===== src/rtl/equiv_sweep_ctrl.sv =====
// rtl/equiv_sweep_ctrl.sv - exhaustive equivalence sweep sequencer for two combinational circuits
//
// Drives every input vector onto a bus shared by an original and a minimized
// circuit, holds each vector for SETTLE cycles, then samples both F outputs.
// Captures both truth tables, counts mismatches and records the first failing vector.
//
// Ports:
//   clk, rst      - clock (rising edge), synchronous active-high reset
//   start         - launch a sweep (only honoured in IDLE)
//   vec           - vector driven to both circuits
//   f_orig, f_min - circuit outputs, sampled once per vector
//   busy, done    - sweep in progress / one-cycle completion pulse
//   pass          - set after completion when no mismatches were seen
//   mismatch_cnt  - number of mismatching vectors (wide enough for all of them)
//   fail_valid    - at least one mismatch recorded
//   first_fail    - lowest-index mismatching vector
//   tt_orig/min   - captured truth tables, bit i = F at vec = i
module equiv_sweep_ctrl #(
    parameter int N_IN   = 3,
    parameter int SETTLE = 1
) (
    input  logic                 clk,
    input  logic                 rst,
    input  logic                 start,
    output logic [N_IN-1:0]      vec,
    input  logic                 f_orig,
    input  logic                 f_min,
    output logic                 busy,
    output logic                 done,
    output logic                 pass,
    output logic [N_IN:0]        mismatch_cnt,
    output logic                 fail_valid,
    output logic [N_IN-1:0]      first_fail,
    output logic [2**N_IN-1:0]   tt_orig,
    output logic [2**N_IN-1:0]   tt_min
);

    localparam int              NV          = 1 << N_IN;
    localparam logic [N_IN-1:0] LAST_VEC    = N_IN'(NV - 1);
    localparam logic [3:0]      SETTLE_LAST = 4'(SETTLE - 1);

    typedef enum logic [1:0] {
        IDLE,
        HOLD,
        SAMPLE,
        FIN
    } state_t;

    state_t     state_q;
    state_t     state_d;
    logic [3:0] settle_cnt;

    always_ff @(posedge clk) begin
        if (rst) begin
            state_q <= IDLE;
        end else begin
            state_q <= state_d;
        end
    end

    always_comb begin
        state_d = state_q;
        busy    = 1'b0;
        done    = 1'b0;
        case (state_q)
            IDLE: begin
                if (start) begin
                    state_d = HOLD;
                end
            end
            HOLD: begin
                busy = 1'b1;
                // Counter still holds the pre-increment value, so the last
                // HOLD cycle is the one where it reads SETTLE-1.
                if (settle_cnt == SETTLE_LAST) begin
                    state_d = SAMPLE;
                end
            end
            SAMPLE: begin
                busy = 1'b1;
                if (vec == LAST_VEC) begin
                    state_d = FIN;
                end else begin
                    state_d = HOLD;
                end
            end
            FIN: begin
                busy    = 1'b1;
                done    = 1'b1;
                state_d = IDLE;
            end
            default: begin
                state_d = IDLE;
            end
        endcase
    end

    always_ff @(posedge clk) begin
        if (rst) begin
            vec          <= '0;
            settle_cnt   <= '0;
            pass         <= 1'b0;
            mismatch_cnt <= '0;
            fail_valid   <= 1'b0;
            first_fail   <= '0;
            tt_orig      <= '0;
            tt_min       <= '0;
        end else begin
            case (state_q)
                IDLE: begin
                    vec        <= '0;
                    settle_cnt <= '0;
                    if (start) begin
                        pass         <= 1'b0;
                        mismatch_cnt <= '0;
                        fail_valid   <= 1'b0;
                        first_fail   <= '0;
                        tt_orig      <= '0;
                        tt_min       <= '0;
                    end
                end
                HOLD: begin
                    settle_cnt <= settle_cnt + 4'd1;
                end
                SAMPLE: begin
                    tt_orig[vec] <= f_orig;
                    tt_min[vec]  <= f_min;
                    if (f_orig != f_min) begin
                        mismatch_cnt <= mismatch_cnt + (N_IN+1)'(1);
                        if (!fail_valid) begin
                            fail_valid <= 1'b1;
                            first_fail <= vec;
                        end
                    end
                    settle_cnt <= '0;
                    // vec stays on the last vector through FIN; no wrap mid-sweep.
                    if (vec != LAST_VEC) begin
                        vec <= vec + N_IN'(1);
                    end
                end
                FIN: begin
                    // mismatch_cnt already includes the final sample here.
                    pass <= (mismatch_cnt == '0);
                    vec  <= '0;
                end
                default: begin
                    vec <= '0;
                end
            endcase
        end
    end

endmodule


===== config.mk =====
export PLATFORM = ihp-sg13g2
export DESIGN_NAME = equiv_sweep_ctrl
export DESIGN_NICKNAME = d
export VERILOG_FILES = /design/src/rtl/equiv_sweep_ctrl.sv
export SDC_FILE = /design/constraint.sdc
export NUM_CORES = 1
export LEC_CHECK = 0
export ABC_AREA = 0
export BUFFER_PORTS_ARGS = -buffer_cell sg13g2_buf_4
export CAP_MARGIN = 20
export CORE_UTILIZATION = 58
export CTS_BUF_LIST = sg13g2_buf_8
export DETAILED_ROUTE_END_ITERATION = 6
export PLACE_DENSITY = 0.86
export SLEW_MARGIN = 20
export SYNTH_ARGS = -nofsm -noshare
export SYNTH_HDL_FRONTEND = slang
export SYNTH_SLANG_ARGS = --single-unit

===== constraint.sdc =====
create_clock -name clk -period 1.8 [get_ports clk]
set_input_delay 0.18 -clock clk [delete_from_list [all_inputs] [get_ports clk]]
set_output_delay 0.18 -clock clk [all_outputs]
set_load 0.1 [all_outputs]

==> results.py, run 1 <==
metrics = {
    "status": {
        "status": "finished, final reports clean",
    },
    "cells_and_area": {
        "multi_input_area_mm2": 0.00128,
        "filler_cell_count": 234,
        "fin_nets": 269,
        "drive_gt1_share_pct": 17.2,
        "stdcell_count": 268,
        "seqCellArea_mm2": 0.00167,
        "n_antenna_cell": 0,
        "layout-area-overhead-vs-synth_pct": 28.7,
    },
    "clock_network": {
        "cts.clk_slew.worst_paths_ns": 0.03,
        "post_cts.resized_instances": 0,
        "cts_htree_levels": 3,
        "cts_sinks": 34,
        "clock_latency_ns": 0.17,
        "cts_hold_buffers": 0,
        "cts_tree": "done",
        "post_cts_setup_inserts": 0,
        "cts_root_buffer": "sg13g2_buf_8",
        "numCtsBuffers": 9,
        "clockBufferDepth": 2,
    },
    "power": {
        "seq_power_share_pct": 60.0,
        "switchingPower_uw": 294,
        "design_power_total_uw": 1730,
        "cell_internal_pwr_uw": 1440,
        "clock_power_share_pct": 34.0,
        "power.ir.vdd_worst_mv": 6.53,
        "power_switching_share_pct": 17.0,
        "power.density_mw_per_mm2": 428,
        "static-leakage-power_uw": 0.0975,
        "p_comb_share_pct": 6.0,
    },
    "synth": {
        "number_of_distinct_standard_cells_referenced_by_the_synthesized_netlist": 27,
        "synth.top_cells.by_area": "sg13g2_dfrbpq_1 53%, sg13g2_a21oi_1 8.1%, sg13g2_nand3b_1 6.5%",
        "synth-seq-area-share_pct": 52.9,
        "synth-seq-cells": 34,
        "synthesis.yosys.warnings": 1,
        "area_share_of_the_largest_cell_type_after_synthesis_pct": 52.9,
        "synthesis.instances": 185,
        "netlist.top_cell.by_area": "sg13g2_dfrbpq_1",
        "synth.most_common_cell": "sg13g2_dfrbpq_1",
        "yosys_most_used_dff": "sg13g2_dfrbpq_1",
        "syn_avg_cell_area_um2": 17.0,
        "ys_top_cells_by_count": "34 x sg13g2_dfrbpq_1, 28 x sg13g2_a21oi_1, 22 x sg13g2_nand2_1, 16 x sg13g2_nand3b_1, 13 x sg13g2_nor2_1",
        "synthesis.area_mm2": 0.00315,
    },
    "global_routing": {
        "global_route.usage.total_pct": 7.16,
        "grt_pass1_wl_um": 9410,
        "grt_antenna_before_repair": 0,
        "first_global_vias": 1545,
        "globalRouteOverflowTotal": 0,
        "grt_max_degree": 9,
    },
    "sta": {
        "slew_viol_final": 0,
        "pins_over_their_fanout_limit": 0,
        "grt_setup_unrepaired": "false",
        "slew_headroom_pct": 87.9,
        "timing_hold_violations_final": 0,
        "fin_crit_ns": 1.15,
        "setup_violations": 0,
        "fin_crit_sh_pct": 63.9,
        "max_clock_freq_mhz": 869,
        "setup_total_negative_slack_ns": 0,
        "holdWs_ns": 0.207,
        "worst_clock_skew_ns": 0.00227,
        "worst_pin_slew_ns": 0.302,
    },
    "worst_setup_path": {
        "critical_path.max_stage_delay_ns": 0.24,
        "timing.critical_path.required_ns": 1.84,
        "path_depth": 5,
        "worstRegToRegCells": 5,
        "critPathCaptureType": "flip-flop",
        "regToRegEndpoint": "first_fail[2]",
        "buffers_inverters_on_critical_path": 1,
        "regToRegSetupSlack_ns": 0.65,
        "start_point_of_the_critical_path": "state_q[1]",
        "timing.critical_path.fanout_max": 7,
        "critical_path.top_delay_family": "simple AND/OR/NAND/NOR gates",
        "crit_chain": "nand2b_1, buf_1, nor3_2, nand4_1, a21oi_1",
        "cp_data_arrival_time_ns": 1.19,
        "timing.setup.critical_path_class": "flip-flop to flip-flop",
        "critPathSlowestCell": "sg13g2_dfrbpq_1",
        "cp-start-kind": "flip-flop",
        "timing.critical_path.to": "first_fail[2]",
        "r2r-start": "state_q[1]",
    },
    "place": {
        "io_buffers": 34,
        "dp.final_hpwl_um": 4370,
        "weighted_congestion_reported_at_the_end_of_routability_driven_placement": 0.493,
        "dp.cells": 253,
    },
    "die": {
        "floorplan.initialDensity_pct": 60.0,
        "dieArea_mm2": 0.0118,
        "well_tap_count": 0,
        "die_w_um": 109,
        "pin_count": 35,
        "floorplan.rows": 19,
        "die_h_um": 109,
        "coreArea_mm2": 0.00524,
    },
    "route": {
        "detailedRoute.firstPassIterationCount": 4,
        "antenna_violating_nets_post_route": 0,
        "detail_route.wirelength_um": 5640,
        "vias": 1459,
        "detail_route.iter0.violations": 70,
        "routedWlPerCell_um": 21.1,
        "post_drt_via_cell_ratio": 5.44,
        "drc": 0,
    },
    "hold_path": {
        "worst_hold_check_path_type": "primary input to flip-flop",
    },
    "job": {
        "max-cap-violations": 0,
    },
}
power groups by stage:
| stage | registers, uW | clock network [uW] | logic (uW) |
|---|---|---|---|
| finish | 1040 | 589 | 103 |
| global route | 1040 | 628 | 113 |
| CTS | 1040 | 597 | 102 |
| detailed placement | 1050 | 0 | 101 |
| global placement | 1050 | 0 | 100 |
| floorplan | 1060 | 0 | 66.9 |
worst register-to-register path, delay by kind of cell, from the launching register on:
kind            cells  stage delay (ns)
buf+inv             1             0.17
simple gates        3             0.52
compound gates      1             0.09
flops               1             0.24
layer usage:
metal	routed length [um]	GRT usage, %
Metal2	3100	19.3
Metal3	2400	10.5
Metal5	0	0
Metal4	147	0
flip-flops by register name, indices dropped and copies added (netlist names):
name / count
fail_valid: 1
vec: 3
mismatch_cnt: 4
tt_min: 8
state_q: 2
tt_orig: 8
first_fail: 3
settle_cnt: 4
pass: 1
logic make-up after synthesis:
logic type      synth area share [%]
flops                           52.9
buf+inv                         6.06
other cells                    0.231
compound gates                  10.9
simple gates                    27.6
xor+xnor                        2.31
final cells by class:
type,instances,area share (%)
inverters,4,0.538
clock buffers,9,5.24
clock inverters,6,0.806
flip-flops and latches,34,41.1
multi-input cells,134,31.7
tie cells,34,6.09
repair buffers,47,14.5
how the worst min path moves through the flow:
stage,start,end,slack (ns),cells after the start
2_1_floorplan,settle_cnt[0],settle_cnt[0],0.29,2
6_report,f_orig,tt_orig[3],0.21,3
3_3_place_gp,tt_min[6],tt_min[6],0.29,2
4_1_cts,f_orig,tt_orig[3],0.20,3
3_5_place_dp,tt_orig[6],tt_orig[6],0.30,2
5_1_grt,f_min,tt_min[0],0.20,3
placed cells by master, fill, tap and decap left out:
cell and n:
sg13g2_dfrbpq_1 34, sg13g2_tiehi 34, sg13g2_buf_4 34, sg13g2_a21oi_1 28
sg13g2_nand2_1 22, sg13g2_nand3b_1 16, sg13g2_nor2_1 13, sg13g2_buf_1 13
sg13g2_nand3_1 11, sg13g2_inv_1 10, sg13g2_nor3_1 9, sg13g2_buf_8 9
sg13g2_o21ai_1 6, sg13g2_nand2b_1 5, sg13g2_or2_1 3, sg13g2_nor2b_1 3
sg13g2_xor2_1 3, sg13g2_and2_1 2, sg13g2_nor3_2 2, sg13g2_xnor2_1 2
sg13g2_nor4_1 2, sg13g2_a22oi_1 2, sg13g2_nand4_1 2, sg13g2_nor4_2 1
sg13g2_and3_1 1, sg13g2_a21o_1 1
per-stage QoR:
step,setup slack [ns],area [um^2],utilization (%)
after floorplan,0.546,3390,-
after global placement,0.711,3800,72.6
after detailed placement,0.686,3800,72.6
after CTS,0.664,4050,77.3
after global routing,0.557,4050,77.3
final,0.650,4050,77.3
No activity file was read; power rests on OpenSTA's default activity.
==> run 2: changes to the inputs <==
ABC_AREA = 1   (was 0)
CORE_UTILIZATION = 51   (was 58)
PLACE_DENSITY = 0.8   (was 0.86)
clock period = 1 ns   (was 1.8 ns; I/O delays follow)
==> run 2 against run 1 <==
  * Worst hold slack got worse by 0.12 ns
  * Clock skew about the same
  * Non-clock buffer count up 4
  * Largest cell class unchanged
==> results.py, run 2 <==
metrics = {
    "die": {
        "die_w_um": 112,
        "dieArea_mm2": 0.0126,
        "coreArea_mm2": 0.00581,
        "well_tap_count": 0,
        "floorplan.initialDensity_pct": 52.6,
        "pin_count": 35,
        "die_h_um": 112,
        "floorplan.rows": 20,
    },
    "clock_network": {
        "cts_htree_levels": 3,
        "cts_hold_buffers": 0,
        "clock_latency_ns": 0.17,
        "cts_root_buffer": "sg13g2_buf_8",
        "cts_tree": "done",
        "cts.clk_slew.worst_paths_ns": 0.03,
        "clockBufferDepth": 2,
        "cts_sinks": 34,
        "numCtsBuffers": 9,
    },
    "status": {
        "status": "finished, final reports clean",
    },
    "sta": {
        "timing_hold_violations_final": 0,
        "max_clock_freq_mhz": 1040,
        "slew_viol_final": 0,
        "worst_pin_slew_ns": 0.214,
        "holdWs_ns": 0.0833,
        "fin_crit_ns": 0.959,
        "setup_violations": 0,
        "pins_over_their_fanout_limit": 0,
        "worst_clock_skew_ns": 0.00258,
        "grt_setup_unrepaired": "true",
        "slew_headroom_pct": 91.5,
        "fin_crit_sh_pct": 95.9,
    },
    "worst_setup_path": {
        "critPathSlowestCell": "sg13g2_dfrbpq_1",
        "critPathCaptureType": "flip-flop",
        "critical_path.max_stage_delay_ns": 0.18,
        "timing.critical_path.required_ns": 1.05,
        "crit_chain": "inv_2, nor2_2, buf_1, nand2_1, nand3_1, nand2b_1, nor2b_1",
        "cp_data_arrival_time_ns": 1.01,
        "buffers_inverters_on_critical_path": 2,
        "timing.critical_path.fanout_max": 5,
        "critical_path.top_delay_family": "simple AND/OR/NAND/NOR gates",
        "cp-start-kind": "flip-flop",
        "timing.setup.critical_path_class": "flip-flop to flip-flop",
    },
    "synth": {
        "syn_avg_cell_area_um2": 14.8,
        "area_share_of_the_largest_cell_type_after_synthesis_pct": 54.6,
        "synth.top_cells.by_area": "sg13g2_dfrbpq_1 55%, sg13g2_nand2_1 12%, sg13g2_a21oi_1 9.8%",
        "netlist.top_cell.by_area": "sg13g2_dfrbpq_1",
        "ys_top_cells_by_count": "50 x sg13g2_nand2_1, 34 x sg13g2_dfrbpq_1, 33 x sg13g2_a21oi_1, 20 x sg13g2_inv_1, 19 x sg13g2_nand3_1",
        "synth-seq-area-share_pct": 54.6,
        "number_of_distinct_standard_cells_referenced_by_the_synthesized_netlist": 20,
        "synthesis.instances": 206,
        "synthesis.yosys.warnings": 1,
        "synth.most_common_cell": "sg13g2_nand2_1",
        "synth-seq-cells": 34,
        "synthesis.area_mm2": 0.00305,
        "yosys_most_used_dff": "sg13g2_dfrbpq_1",
    },
    "route": {
        "detail_route.iter0.violations": 83,
        "post_drt_via_cell_ratio": 5.15,
        "detailedRoute.firstPassIterationCount": 4,
        "vias": 1546,
        "routedWlPerCell_um": 18.2,
        "drc": 0,
        "detail_route.wirelength_um": 5460,
        "antenna_violating_nets_post_route": 0,
    },
    "place": {
        "dp.cells": 284,
        "dp.final_hpwl_um": 4340,
        "weighted_congestion_reported_at_the_end_of_routability_driven_placement": 0.485,
        "io_buffers": 34,
    },
    "cells_and_area": {
        "n_antenna_cell": 0,
        "stdcell_count": 300,
        "layout-area-overhead-vs-synth_pct": 35.9,
        "drive_gt1_share_pct": 19.3,
        "layout.cells.most_common": "sg13g2_nand2_1",
        "layout_common_cells": "49 x sg13g2_nand2_1, 34 x sg13g2_tiehi, 33 x sg13g2_buf_4, 32 x sg13g2_a21oi_1, 28 x sg13g2_dfrbpq_1",
        "fin_nets": 301,
        "top_regs": "tt_min x8, tt_orig x8",
    },
    "job": {
        "max-cap-violations": 0,
    },
    "global_routing": {
        "grt_antenna_before_repair": 0,
        "globalRouteOverflowTotal": 0,
        "grt_pass1_wl_um": 9020,
        "first_global_vias": 1611,
        "grt_max_degree": 9,
        "global_route.usage.total_pct": 6.54,
    },
    "power": {
        "power.ir.vdd_worst_mv": 3.66,
        "power.density_mw_per_mm2": 762,
        "design_power_total_uw": 3160,
        "static-leakage-power_uw": 0.129,
    },
    "hold_path": {
        "worst_hold_check_path_type": "primary input to flip-flop",
    },
}
-- run 2: cell families after synthesis --
group | Yosys count | synth area share, %
xor gates and xnor gates | 1 | 0.476
other | 1 | 0.238
and+or+nand+nor | 103 | 27.5
buffers and inverters | 27 | 5.29
AOI/OAI and AO/OA | 40 | 11.9
DFF | 34 | 54.6
-- run 2: power by group --
| group | switching, uW | internal, uW | total (uW) |
|---|---|---|---|
| Combinational | 162 | 65.4 | 227 |
| Sequential | 9.65 | 1870 | 1880 |
| Clock | 377 | 677 | 1050 |
| Total | 549 | 2610 | 3160 |
-- run 2: final cells by class --
cell class	instances	area (um^2)
clock inverters	6	32.7
repair buffers	51	626
flip-flops and latches	34	1680
clock buffers	9	212
fillers	281	1660
multi-input cells	144	1230
inverters	22	123
tie cells	34	247
-- run 2: path summary, 6_finish.rpt --
path | from | end | slack (ns) | depth (start not counted)
max reg2reg | state_q[1] | first_fail[1] | 0.04 | 7
max | state_q[1] | first_fail[1] | 0.04 | 7
min | rst | state_q[0] | 0.08 | 2
min reg2reg | settle_cnt[3] | settle_cnt[3] | 0.29 | 1
-- run 2: layer usage --
metal | vias to the layer above | global-route usage (%) | wire [um]
Metal4 | 0 | 0 | 144
Metal1 | 849 | - | -
Metal2 | 672 | 16.4 | 2830
Metal5 | - | 0 | 0
Metal3 | 25 | 10.5 | 2480
-- run 2: worst reg2reg max path: cells and delay by family (launching register included) --
kind                   cells  stage delay [ns]
DFF                        1             0.18
and+or+nand+nor            5             0.46
buffers and inverters      2             0.19
-- run 2: timing repair --
| action | CTS | global route |
|---|---|---|
| setup buffers | 0 | 1 |
| gates resized for setup | 1 | 3 |
| endpoints found under the hold margin | 0 | 0 |
| pin swaps | 0 | 2 |
| setup endpoints to repair | 5 | 20 |
-- run 2: through the flow --
stage	setup TNS [ns]	utilization, %	cell area, um^2	worst slack (ns)
CTS	0	71.0	4120	0.0441
detailed placement	-0.00574	66.7	3870	-0.00384
global placement	0	66.7	3870	0.0330
floorplan	0	-	3300	0.00562
global route	-0.154	71.4	4150	-0.0380
finish	0	71.4	4150	0.0415
